--- src/rtl/dpsk_pkg.sv ---
// dpsk_pkg: shared widths, FSM encoding and sizing helper
// for the DPSK differential-coherent demodulator.
package dpsk_pkg;

  localparam int SAMPLE_W = 10;
  localparam int PROD_W   = 20;
  localparam int MIDSCALE = 512;

  localparam logic [1:0] ST_IDLE  = 2'd0;
  localparam logic [1:0] ST_PRIME = 2'd1;
  localparam logic [1:0] ST_RUN   = 2'd2;

  function automatic int acc_width(input int sps);
    return PROD_W + $clog2(sps);
  endfunction

endpackage

--- src/rtl/dpsk_sym_buf.sv ---
// dpsk_sym_buf: SPS-deep read-before-write sample delay line
// with sample counter, wrap and sym_sync realignment.
module dpsk_sym_buf
  import dpsk_pkg::*;
#(
  parameter int SPS = 32
) (
  input  logic                       clk,
  input  logic                       reset_n,
  input  logic [SAMPLE_W-1:0]        sample_i,
  input  logic                       valid_i,
  input  logic                       sync_i,
  output logic signed [SAMPLE_W-1:0] s_o,
  output logic signed [SAMPLE_W-1:0] p_o,
  output logic                       last_sample_o
);

  localparam int CW = (SPS > 1) ? $clog2(SPS) : 1;
  localparam logic [CW-1:0] LAST = CW'(SPS - 1);

  logic [CW-1:0] cnt_q, cnt_d, idx;
  logic signed [SAMPLE_W-1:0] mem_q [SPS];

  // sym_sync pins the current sample to slot 0
  assign idx = sync_i ? '0 : cnt_q;
  assign s_o = {~sample_i[SAMPLE_W-1], sample_i[SAMPLE_W-2:0]};
  assign p_o = mem_q[idx];
  assign last_sample_o = valid_i && (idx == LAST);

  always_comb begin
    cnt_d = cnt_q;
    if (valid_i) begin
      cnt_d = (idx == LAST) ? '0 : idx + 1'b1;
    end
  end

  always_ff @(posedge clk) begin
    if (!reset_n) begin
      cnt_q <= '0;
    end else begin
      cnt_q <= cnt_d;
    end
  end

  always_ff @(posedge clk) begin
    if (reset_n && valid_i) begin
      mem_q[idx] <= s_o;
    end
  end

endmodule

--- src/rtl/dpsk_decode.sv ---
// dpsk_decode: DPSK demodulator, symbol-delay correlate + slice.
// Define DPSK_ERASE_EN to generate the |acc| < THRESH erasure flag.
module dpsk_decode
  import dpsk_pkg::*;
#(
  parameter int SPS    = 32,
  parameter int ACC_W  = 28,
  parameter int THRESH = 0
) (
  input  logic                clk,
  input  logic                reset_n,
  input  logic [SAMPLE_W-1:0] sample_i,
  input  logic                sample_valid_i,
  input  logic                sym_sync_i,
  output logic                bit_out_o,
  output logic                bit_valid_o,
  output logic                locked_o,
  output logic                bit_erasure_o
);

  if (ACC_W < acc_width(SPS) || SPS < 2 || SPS > 256 || THRESH < 0)
  begin : g_bad_cfg
    $error("dpsk_decode: illegal SPS/ACC_W/THRESH");
  end

  logic [1:0] state_q, state_d;
  logic signed [SAMPLE_W-1:0] s, p;
  logic last;
  logic run, abort;
  logic signed [PROD_W-1:0] prod_q, prod_d;
  logic pv_q, pv_d, pl_q, pl_d;
  logic signed [ACC_W-1:0] acc_q, acc_d, acc_fin;
  logic bit_q, bit_d, bv_q, bv_d;

  dpsk_sym_buf #(.SPS(SPS)) u_buf (
    .clk           (clk),
    .reset_n       (reset_n),
    .sample_i      (sample_i),
    .valid_i       (sample_valid_i),
    .sync_i        (sym_sync_i),
    .s_o           (s),
    .p_o           (p),
    .last_sample_o (last)
  );

  assign run   = (state_q == ST_RUN);
  assign abort = run && sample_valid_i && sym_sync_i;
  assign acc_fin = acc_q
    + {{(ACC_W-PROD_W){prod_q[PROD_W-1]}}, prod_q};

  always_comb begin
    state_d = state_q;
    case (state_q)
      ST_IDLE:  if (sample_valid_i) state_d = ST_PRIME;
      ST_PRIME: if (last) state_d = ST_RUN;
      ST_RUN:   if (abort) state_d = ST_PRIME;
      default:  state_d = ST_IDLE;
    endcase
  end

  // a completed symbol still in flight is sliced even if aborted
  always_comb begin
    prod_d = PROD_W'(s) * PROD_W'(p);
    pv_d   = run && sample_valid_i && !sym_sync_i;
    pl_d   = last;
    acc_d  = acc_q;
    bit_d  = bit_q;
    bv_d   = 1'b0;
    if (pv_q) begin
      if (pl_q) begin
        acc_d = '0;
        bit_d = acc_fin[ACC_W-1];
        bv_d  = 1'b1;
      end else begin
        acc_d = acc_fin;
      end
    end
    if (abort) acc_d = '0;
  end

  always_ff @(posedge clk) begin
    if (!reset_n) begin
      state_q <= ST_IDLE;
      prod_q  <= '0;
      pv_q    <= 1'b0;
      pl_q    <= 1'b0;
      acc_q   <= '0;
      bit_q   <= 1'b0;
      bv_q    <= 1'b0;
    end else begin
      state_q <= state_d;
      prod_q  <= prod_d;
      pv_q    <= pv_d;
      pl_q    <= pl_d;
      acc_q   <= acc_d;
      bit_q   <= bit_d;
      bv_q    <= bv_d;
    end
  end

  assign bit_out_o   = bit_q;
  assign bit_valid_o = bv_q;
  assign locked_o    = run;

`ifdef DPSK_ERASE_EN
  localparam logic [ACC_W-1:0] TH_V = ACC_W'(THRESH);
  logic [ACC_W-1:0] mag;
  logic er_q, er_d;

  assign mag = acc_fin[ACC_W-1] ? -acc_fin : acc_fin;

  always_comb begin
    er_d = er_q;
    if (pv_q && pl_q) er_d = (mag < TH_V);
  end

  always_ff @(posedge clk) begin
    if (!reset_n) begin
      er_q <= 1'b0;
    end else begin
      er_q <= er_d;
    end
  end

  assign bit_erasure_o = er_q;
`else
  assign bit_erasure_o = 1'b0;
`endif

endmodule

--- config.mk ---
export PLATFORM = asap7
export DESIGN_NAME = dpsk_decode
export DESIGN_NICKNAME = d
export VERILOG_FILES = /design/src/rtl/dpsk_pkg.sv /design/src/rtl/dpsk_sym_buf.sv /design/src/rtl/dpsk_decode.sv
export SDC_FILE = /design/constraint.sdc
export NUM_CORES = 1
export LEC_CHECK = 0
export BUFFER_PORTS_ARGS = -buffer_cell BUFx2_ASAP7_75t_R
export CAP_MARGIN = 25
export CORE_ASPECT_RATIO = 0.75
export CORE_MARGIN = 1
export CORE_UTILIZATION = 30
export CORNER = BC
export DETAILED_ROUTE_END_ITERATION = 6
export PLACE_DENSITY_LB_ADDON = 0.2
export SYNTH_ARGS = -nofsm -noshare
export SYNTH_HDL_FRONTEND = slang
export SYNTH_HIERARCHICAL = 1
export SYNTH_MINIMUM_KEEP_SIZE = 0
export SYNTH_SLANG_ARGS = --single-unit
--- constraint.sdc ---
# times in ps, capacitances in fF
create_clock -name clk -period 970 [get_ports clk]
set_input_delay 48.5 -clock clk [delete_from_list [all_inputs] [get_ports clk]]
set_output_delay 48.5 -clock clk [all_outputs]
set_load 1 [all_outputs]
==> impl_summary.log, run 1 <==
INFO  metric area_delta_synth_final = 0.00864%
INFO  metric postSynth.topFlopCell = DFFHQNx1
INFO  metric dominant_cell_by_count_in_the_synthesized_netlist = DFFHQNx1
INFO  metric ctsRootBufferMaster = BUFx8
INFO  metric rsz0062_at_grt = false
INFO  metric grt_first_pass_wirelength = 12200 µm
INFO  metric clock_sinks = 379
INFO  metric die-width = 40.6 µm
INFO  metric hold_buf_count_cts = 0
INFO  metric path_class = flop to flop
INFO  metric globalRoute.totalOverflow = 0
INFO  metric grt_max_degree = 86
INFO  metric timing.fmax = about 1200 MHz
INFO  metric setup_total_negative_slack = 0 ps
INFO  metric drtPass1Iterations = 4
INFO  metric groute.usage.overall = 7.75%
INFO  metric relSlewSlack = a little over two fifths
INFO  metric final-setup-viol-count = 0
INFO  metric hold_viol = 0
INFO  metric hold_path_start = sample_i[4]
INFO  metric fp.coreArea = between 0.001 and 0.0015 mm²
INFO  metric avgRoutedWirePerCell = around 3.0 µm
INFO  metric die_area = approximately 0.0013 mm²
INFO  metric postSynthCellCount = between 2000 and 3000
INFO  metric crit_path_max_fanout = 40
INFO  metric sequential_cell_area = between 100 and 150 µm²
INFO  metric timing.final.crit_share = between 80% and 90%
INFO  metric antenna_cells_inserted = 0
INFO  metric first_iter_violations = roughly 500
INFO  metric cp.required = 1030 ps
INFO  metric outcome = finished clean
INFO  metric critPathLaunch = u_buf/cnt_q[0]$_SDFFE_PN0P_
INFO  metric ir_worst_vdd = 9.18 mV
INFO  metric number_of_warnings_issued_by_yosys = 33
INFO  metric power.density_cell_area = 9670 mW/mm²
INFO  metric numPortBuffers = 16
INFO  metric timing.rr.start = u_buf/cnt_q[0]$_SDFFE_PN0P_
INFO  metric first_global_vias = about 20000
INFO  metric synth_fp_nets = 2776
INFO  metric clock_buffer_count_from_cts = 21
INFO  metric maxSlewViolCount = 0
INFO  metric synth_top_area_share = between 30 and 40%
INFO  metric critPathMostFrequentCell = FAx1
INFO  metric nets = 2617
INFO  metric netlist-cell-type-count = 54
INFO  metric hold_removal_path_class = input port to flop
INFO  metric floorplan.die.height = just over 30 µm
INFO  metric worstPathBufferInverterCount = 4
INFO  metric yosysSeqAreaShare = 32.9%
INFO  metric synth_area_leader_cell = DFFHQNx1
INFO  metric hpwl = 5590 µm
INFO  metric via_per_inst = 7.95
INFO  metric end_kind = flop
INFO  metric crit_slowest_cell = FAx1
INFO  metric clock_latency = around 76 ps
INFO  metric path_clk_slew = 16 ps
INFO  metric cts_buffer_depth = 3
INFO  metric timing.critical_path.slowest_cell_delay = 88 ps
INFO  metric ctsHtreeMaxLevel = 1
INFO  metric synth.area.top_cells = DFFHQNx1, AO21x1, OA21x2
INFO  metric drive_gt1_share = 30.5%
INFO  metric cts_resized = 0
INFO  metric synthesis.area = 336 µm²
INFO  metric r2r_setup_slack = between 100 and 150 ps
INFO  metric arrival = 925 ps
INFO  metric cap_violations = 0
INFO  metric synth_area_per_cell = 0.126 µm²
INFO  metric layout_min_cycle_time = between 800 and 900 ps
INFO  metric hold_ws = 18.1 ps
INFO  metric finalClockSkew = 10.5 ps
INFO  metric routabilityCongestion = 0.587
INFO  metric worst_path_dominant_cell_family = compound AO/OA/AOI/OAI gates
INFO  metric drc = 0
INFO  metric postCtsSetupBuffers = 0
INFO  metric area_taken_by_multi_input_logic_gates = 194 µm²
INFO  metric cellLeakagePower = ~230 nW
INFO  metric clock_tree_from_tritoncts = built
INFO  metric worst_slew_pin_slew = 186 ps
INFO  metric list_of_most_frequent_post_synthesis_cells = DFFHQNx1, AO21x1, INVx1, NAND2x1, NOR2x1
INFO  metric initial_utilization = 30.4%
INFO  metric fillCellCount = 4926
INFO  metric yosys_register_bits = 379
INFO  metric synthArstFlopShare = 0%
INFO  metric pin_count = 18
INFO  metric rows = 106
INFO  metric worstSetupStartpointType = flop
INFO  metric postRouteAntennaNets = 0
INFO  metric number_of_vias_after_detailed_routing = between 20000 and 25000
INFO  metric detail_route.wirelength = slightly above 8000 µm
## registers in the layout, indices dropped and copies added, names as in the netlist
| signal | count |
|---|---|
| u_buf/cnt_q | 5 |
| pl_q | 1 |
| state_q | 2 |
| acc_q | 28 |
| bit_valid_o | 1 |
| bit_out_o | 1 |
| pv_q | 1 |
| prod_q | 20 |
| u_buf/mem_q | 320 |
## metrics by stage
stage                     std cells  power, mW  setup WS [ps]  cell area, µm²  utilization (%)
final                          2795       3.25            106             336             30.4
after floorplan                2673       2.67            237             336                -
after CTS                      2795       3.26            125             336             30.4
after global routing           2795       3.36           81.9             336             30.4
after global placement         2757       2.81            132             327             29.6
after detailed placement       2757       2.82            129             327             29.6
## power by group
part	switching (mW)	internal [mW]	total, mW
registers	0.0382	0.679	0.718
clock network	0.222	0.231	0.453
logic	0.957	1.12	2.07
## layout make-up
cell class                 count  area share [%]
multi-input combinational   1822            57.8
sequential                   379            32.9
inverter                     250            3.27
clock buffer                  34            2.38
tap                          266            2.31
timing repair buffer          39            1.03
clock inverter                 4           0.274
tie                            1          0.0130
## routing by layer
layer | up-vias | part of all wire (%) | wire length, µm | track usage (%)
M1 | 8294 | - | - | -
M2 | 12732 | 47 | 3920 | 21.2
M3 | 1105 | 42 | 3460 | 13.4
M4 | 83 | 9.4 | 780 | 2.50
M5 | 4 | 1.7 | 141 | 0.972
M6 | 0 | 0.012 | 1 | 0
M7 | - | 0 | 0 | 0
## final timing paths
path / end / cells past startpoint
setup / recovery: prod_q[19]$_SDFF_PN0_ / 26
hold / removal: u_buf/mem_q[17][4]$_DFFE_PP_ / 2
setup reg to reg: prod_q[19]$_SDFF_PN0_ / 26
hold reg to reg: u_buf/mem_q[30][3]$_DFFE_PP_ / 2
## kinds of logic (layout without fill, tap and decap cells)
kind of cell	count (synthesis)	in the layout	synth area share, %
adder cells (fa/ha/maj)	120	120	6.62
XOR/XNOR	91	91	4.35
flip-flops	379	379	32.9
other	1	1	0.0130
AO/OA/AOI/OAI	739	739	23.4
buffers and inverters	471	327	9.26
AND/OR/NAND/NOR	872	872	23.4
## layout by cell type (no fill, tap or decap), types with 4 or more instances in the layout
cell      Yosys  layout
OA211x2      83      83
DFFHQNx1    379     377
AND4x1       10      10
NOR2x1      216     216
AO22x1       12      12
OAI21x1      23      23
AO221x1      15      15
AND5x1        4       4
AOI211x1      8       8
NOR2x2        5       5
BUFx3        34      18
AO32x1        9       9
BUFx6f       28       5
BUFx2       145      25
XOR2x2       39      39
XNOR2x2      51      51
INVx1       248     248
OR4x1         6       6
BUFx16f       0      18
AOI22x1       7       7
OA222x2       9       9
AND2x2      194     194
NOR3x1        6       6
OR3x1        68      68
FAx1         89      89
NAND2x2       5       5
AOI21x1      29      29
OAI22x1      19      19
MAJx2        31      31
OA21x2      214     214
AND3x1       86      86
AO21x1      285     285
OR2x2        23      23
NAND2x1     233     233
OA22x2       13      13
No activity file was read; power rests on OpenSTA's default activity.
==> run 2: changes to the inputs <==
--- a/config.mk
+++ b/config.mk
@@ -11,8 +11,8 @@
 export CORE_MARGIN = 1
 export CORE_UTILIZATION = 30
 export CORNER = BC
+export CTS_CLUSTER_DIAMETER = 40
 export DETAILED_ROUTE_END_ITERATION = 6
-export PLACE_DENSITY_LB_ADDON = 0.2
 export SYNTH_ARGS = -nofsm -noshare
 export SYNTH_HDL_FRONTEND = slang
 export SYNTH_HIERARCHICAL = 1
==> impl_summary.log, run 2 (synthesized netlist as in run 1, its figures left out) <==
INFO  metric number_of_vias_after_detailed_routing = 21962
INFO  metric routabilityCongestion = 0.571
INFO  metric ctsHtreeMaxLevel = 1
INFO  metric fillCellCount = 4945
INFO  metric power.density_cell_area = approximately 9600 mW/mm²
INFO  metric antenna_cells_inserted = 0
INFO  metric min_path_cells = 2
INFO  metric initial_utilization = 30.4%
INFO  metric globalRoute.totalOverflow = 0
INFO  metric cap_violations = 0
INFO  metric reg2reg_to = prod_q[19]$_SDFF_PN0_
INFO  metric final_common_cell = DFFHQNx1
INFO  metric drive_gt1_share = 30.5%
INFO  metric nets = 2619
INFO  metric clock_tree_from_tritoncts = built
INFO  metric fp.coreArea = 0.00110 mm²
INFO  metric pin_count = 18
INFO  metric timing.fmax = roughly 1200 MHz
INFO  metric detail_route.wirelength = approximately 7400 µm
INFO  metric relSlewSlack = 38.7%
INFO  metric route.m3.wl = approximately 3100 µm
INFO  metric first_iter_violations = 512
INFO  metric setup_total_negative_slack = 0 ps
INFO  metric cp.required = roughly 1000 ps
INFO  metric area_delta_synth_final = 0.282%
INFO  metric drc = 0
INFO  metric numPortBuffers = 16
INFO  metric layout_common_cells = DFFHQNx1, AO21x1, INVx1
INFO  metric arrival = 926 ps
INFO  metric path_clk_slew = 17 ps
INFO  metric postLayoutCellArea = approximately 340 µm²
INFO  metric via_per_inst = 7.85
INFO  metric final-setup-viol-count = 0
INFO  metric largest_register_ff_count = 320
INFO  metric dpl.cell_count = between 2000 and 3000
INFO  metric wirelength_m2 = 3470 µm
INFO  metric clock_sinks = 379
INFO  metric hold_buf_count_cts = 0
INFO  metric worst_slew_pin_slew = between 150 and 200 ps
INFO  metric rows = 106
INFO  metric timing.final.crit_share = 89.1%
INFO  metric clock_buffer_count_from_cts = 21
INFO  metric postCtsSetupBuffers = 0
INFO  metric worst_hold_path.endpoint = u_buf/mem_q[30][4]$_DFFE_PP_
INFO  metric cts_resized = 0
INFO  metric m4_wirelength = approximately 660 µm
INFO  metric postRouteAntennaNets = 0
INFO  metric hold_path_start = sample_i[4]
INFO  metric end_kind = flop
INFO  metric groute.usage.overall = between 6 and 7%
INFO  metric ctsRootBufferMaster = BUFx8
INFO  metric crit_path_max_fanout = 85
INFO  metric maxSlewViolCount = 0
INFO  metric hold_viol = 0
INFO  metric finalClockSkew = 9.21 ps
INFO  metric largestRegisters = u_buf/mem_q: 320 flops, acc_q: 28 flops, prod_q: 20 flops
INFO  metric ir_worst_vdd = between 7 and 8 mV
INFO  metric timing.rr.start = u_buf/cnt_q[1]$_SDFFE_PN0P_
INFO  metric drtPass1Iterations = 4
INFO  metric r2r.worst_path.cells = 21
INFO  metric outcome = finished clean
INFO  metric postLayoutCoreUtil = 30.5%
INFO  metric r2r_setup_slack = 106 ps
INFO  metric path_class = flop to flop
INFO  metric finalNonFillerCells = roughly 2800
INFO  metric layout_min_cycle_time = between 800 and 900 ps
INFO  metric max_flop_register = u_buf/mem_q
INFO  metric avgRoutedWirePerCell = ~2.6 µm
INFO  metric placed_area = 327 µm²
INFO  metric clock_latency = 74 ps
INFO  metric cts_buffer_depth = 3
INFO  metric grt_max_degree = 86
INFO  metric cellLeakagePower = 234 nW
INFO  metric die_area = 0.00126 mm²
INFO  metric worstSetupStartpointType = flop
INFO  metric grt_first_pass_wirelength = approximately 11000 µm
INFO  metric floorplan.die.height = 31.0 µm
INFO  metric first_global_vias = 19086
INFO  metric hold_removal_path_class = input port to flop
INFO  metric rsz0062_at_grt = false
INFO  metric hold_ws = 8.35 ps
INFO  metric die-width = 40.6 µm
INFO  metric hpwl = around 4800 µm
==> run 2: final cells by class <==
class	instances	area, µm²	area share (%)
Tie cell	1	0.0437	0.0130
Clock buffer	29	8.30	2.46
Sequential cell	379	111	32.8
Timing Repair Buffer	41	3.70	1.10
Clock inverter	8	1.28	0.381
Multi-Input combinational cell	1822	194	57.6
Inverter	250	11.0	3.26
Tap cell	266	7.76	2.30
==> run 2: metrics by stage <==
step / setup WS (ps) / power [mW]
global route: 78.5 / 3.37
finish: 106 / 3.24
CTS: 127 / 3.25
global placement: 112 / 2.79
detailed placement: 106 / 2.79
floorplan: 237 / 2.67
==> run 2: worst max path at each step <==
stage / start / endpoint / slack (ps) / cells past startpoint
after floorplan: u_buf/cnt_q[1]$_SDFFE_PN0P_ / prod_q[18]$_SDFF_PN0_ / 237 / 31
after global placement: sym_sync_i / prod_q[19]$_SDFF_PN0_ / 112 / 23
after detailed placement: sym_sync_i / prod_q[19]$_SDFF_PN0_ / 106 / 23
after CTS: u_buf/cnt_q[1]$_SDFFE_PN0P_ / prod_q[19]$_SDFF_PN0_ / 127 / 22
after global routing: u_buf/cnt_q[1]$_SDFFE_PN0P_ / prod_q[19]$_SDFF_PN0_ / 79 / 27
final: u_buf/cnt_q[1]$_SDFFE_PN0P_ / prod_q[19]$_SDFF_PN0_ / 106 / 21
==> run 2: power by group <==
| part | switching (mW) | total [mW] | internal, mW |
|---|---|---|---|
| registers | 0.0357 | 0.715 | 0.679 |
| logic | 0.935 | 2.05 | 1.12 |
| clock network | 0.226 | 0.477 | 0.250 |
==> run 2: critical path, cell delays in order (launching register included) <==
cell	delay, ps
DFFHQNx2	45
BUFx6f	39
NOR2x2	54
OA211x2	51
OR3x1	25
AO32x1	23
OA22x2	34
XOR2x2	36
XOR2x2	25
AND2x2	28
FAx1	125
XOR2x2	45
XNOR2x2	26
FAx1	29
INVx1	13
FAx1	78
OA21x2	34
AND4x1	14
OR3x1	28
AO221x1	25
XNOR2x2	21
AND2x2	14
==> run 2: routing by layer <==
layer  up-vias  share of wire (%)  global-route usage [%]
M7           -                  0                       0
M6           0                  0                       0
M5           0                1.6                   0.807
M4          63                8.9                    1.54
M3        1023                 43                    11.9
M2       12575                 47                    19.2
M1        8301                  -                       -
==> run 3: changes to the inputs <==
--- a/config.mk
+++ b/config.mk
@@ -11,6 +11,7 @@
 export CORE_MARGIN = 1
 export CORE_UTILIZATION = 30
 export CORNER = BC
+export CTS_BUF_LIST = BUFx4_ASAP7_75t_R BUFx8_ASAP7_75t_R
 export CTS_CLUSTER_DIAMETER = 40
 export DETAILED_ROUTE_END_ITERATION = 6
 export SYNTH_ARGS = -nofsm -noshare
==> impl_summary.log, run 3 (synthesized netlist as in run 1, its figures left out) <==
INFO  metric largestRegisters = u_buf/mem_q: 320 flops, acc_q: 28 flops, prod_q: 20 flops
INFO  metric path_clk_slew = roughly 12 ps
INFO  metric critPathMostFrequentCell = FAx1
INFO  metric hold_removal_path_class = input port to flop
INFO  metric ir_worst_vdd = 7.76 mV
INFO  metric timing.fmax = 1170 MHz
INFO  metric postCtsSetupBuffers = 0
INFO  metric path_class = flop to flop
INFO  metric die_area = 0.00126 mm²
INFO  metric numPortBuffers = 16
INFO  metric layout_min_cycle_time = roughly 860 ps
INFO  metric postRouteAntennaNets = 0
INFO  metric grt_first_pass_wirelength = ~11000 µm
INFO  metric worst_path_dominant_cell_family = adder cells
INFO  metric cp.required = between 1000 and 1500 ps
INFO  metric hold_ws = about 14 ps
INFO  metric worstSetupStartpointType = flop
INFO  metric ctsRootBufferMaster = BUFx8
INFO  metric critPathLaunch = u_buf/cnt_q[1]$_SDFFE_PN0P_
INFO  metric pin_count = 18
INFO  metric relSlewSlack = 37.8%
INFO  metric end_kind = flop
INFO  metric avgRoutedWirePerCell = 2.62 µm
INFO  metric final-setup-viol-count = 0
INFO  metric clock_sinks = 379
INFO  metric cts_resized = 0
INFO  metric clock_tree_from_tritoncts = built
INFO  metric cap_violations = 0
INFO  metric rows = 106
INFO  metric fillCellCount = 4991
INFO  metric die-width = 40.6 µm
INFO  metric layout_common_cells = DFFHQNx1, AO21x1, INVx1
INFO  metric drc = 0
INFO  metric initial_utilization = approximately 30%
INFO  metric ctsHtreeMaxLevel = 2
INFO  metric postLayoutCellArea = between 300 and 400 µm²
INFO  metric hold_path_start = sample_i[4]
INFO  metric hpwl = roughly 4800 µm
INFO  metric setup_total_negative_slack = 0 ps
INFO  metric first_iter_violations = 568
INFO  metric first_global_vias = 19355
INFO  metric sequential_cell_area = 111 µm²
INFO  metric max_flop_register = u_buf/mem_q
INFO  metric power.density_cell_area = between 9000 and 10000 mW/mm²
INFO  metric finalClockSkew = 4.79 ps
INFO  metric groute.usage.overall = 6.94%
INFO  metric placed_area = 327 µm²
INFO  metric fp.coreArea = roughly 0.0011 mm²
INFO  metric timing.critical_path.slowest_cell_delay = roughly 76 ps
INFO  metric nets = 2644
INFO  metric drtPass1Iterations = 4
INFO  metric clock_latency = 67 ps
INFO  metric worst_slew_pin_slew = 199 ps
INFO  metric area_delta_synth_final = 0.995%
INFO  metric crit_path_max_fanout = 85
INFO  metric final_common_cell = DFFHQNx1
INFO  metric number_of_vias_after_detailed_routing = 22285
INFO  metric globalRoute.totalOverflow = 0
INFO  metric clock_buffer_count_from_cts = 46
INFO  metric hold_buf_count_cts = 0
INFO  metric drive_gt1_share = 31.6%
INFO  metric finalNonFillerCells = 2838
INFO  metric dpl.cell_count = about 2800
INFO  metric cts_buffer_depth = 3
INFO  metric maxSlewViolCount = 0
INFO  metric outcome = finished clean
INFO  metric cellLeakagePower = 235 nW
INFO  metric antenna_cells_inserted = 0
INFO  metric area_taken_by_multi_input_logic_gates = roughly 190 µm²
INFO  metric largest_register_ff_count = 320
INFO  metric timing.rr.start = u_buf/cnt_q[1]$_SDFFE_PN0P_
INFO  metric arrival = between 900 and 1000 ps
INFO  metric crit_slowest_cell = FAx1
INFO  metric via_per_inst = 7.85
INFO  metric detail_route.wirelength = 7440 µm
INFO  metric grt_max_degree = 86
INFO  metric hold_viol = 0
INFO  metric critical_path.cell_chain = BUFx6f -> NOR2x2 -> OA211x2 -> OR3x1 -> OA211x2 -> OR3x1 -> OA21x2 -> AND2x2 -> FAx1 -> INVx1 -> FAx1 -> INVx1 -> FAx1 -> FAx1 -> FAx1 -> AND2x2 -> MAJx2 -> OR5x1 -> AO32x1 -> AND4x1 -> OR3x1 -> AO221x1 -> XNOR2x2 -> AND2x2
INFO  metric routabilityCongestion = between 0.5 and 0.6
INFO  metric floorplan.die.height = 31.0 µm
INFO  metric rsz0062_at_grt = false
INFO  metric worstPathBufferInverterCount = 3
INFO  metric timing.final.crit_share = 88.4%
run 3: cell count changes in the layout (fill, tap and decap cells not counted), sizes merged:
| cell | previous run | this run |
|---|---|---|
| INV | 256 | 257 |
| BUF | 70 | 113 |
| CKINVDC | 2 | 0 |
run 3: stage by stage:
step	utilization [%]	worst slack (ps)	total power, mW
after global routing	30.7	82.0	3.42
after CTS	30.7	126	3.30
after detailed placement	29.6	106	2.79
after floorplan	-	237	2.67
after global placement	29.6	112	2.79
final	30.7	112	3.29
run 3: metal layers:
metal | wire length [µm] | part of all wire, % | vias up | track usage [%]
M3 | 3150 | 42 | 1163 | 11.9
M6 | 9 | 0.12 | 0 | 0.0881
M5 | 134 | 1.8 | 4 | 1.04
M2 | 3430 | 46 | 12624 | 19.3
M1 | - | - | 8368 | -
M7 | 0 | 0 | - | 0
M4 | 717 | 9.6 | 126 | 1.79
run 3: worst paths after layout:
path,endpoint,cells past startpoint,slack (ps)
hold / removal,u_buf/mem_q[30][4]$_DFFE_PP_,2,14
setup / recovery,prod_q[19]$_SDFF_PN0_,24,112
hold reg to reg,u_buf/mem_q[30][3]$_DFFE_PP_,2,45
setup reg to reg,prod_q[19]$_SDFF_PN0_,24,112
run 3: cell type report:
| type | instances | area share (%) |
|---|---|---|
| clock buffers | 72 | 3.37 |
| repair buffers | 41 | 1.09 |
| tie cells | 1 | 0.0129 |
| well taps | 266 | 2.29 |
| inverters | 250 | 3.23 |
| flip-flops and latches | 379 | 32.6 |
| clock inverters | 7 | 0.159 |
| multi-input cells | 1822 | 57.2 |
run 3: report_power, final:
part	internal, mW	total (mW)	leakage (nW)	switching (mW)
registers	0.682	0.717	51.9	0.0356
logic	1.12	2.05	173	0.933
clock network	0.301	0.525	10.1	0.224
run 3: worst register-to-register path, stage delays in order, from the launching register on:
cell and delay, ps:
DFFHQNx2 44, BUFx6f 40, NOR2x2 74, OA211x2 64, OR3x1 24, OA211x2 29
OR3x1 22, OA21x2 24, AND2x2 31, FAx1 28, INVx1 12, FAx1 34
INVx1 16, FAx1 53, FAx1 56, FAx1 76, AND2x2 33, MAJx2 25
OR5x1 33, AO32x1 26, AND4x1 17, OR3x1 28, AO221x1 26, XNOR2x2 21
AND2x2 14
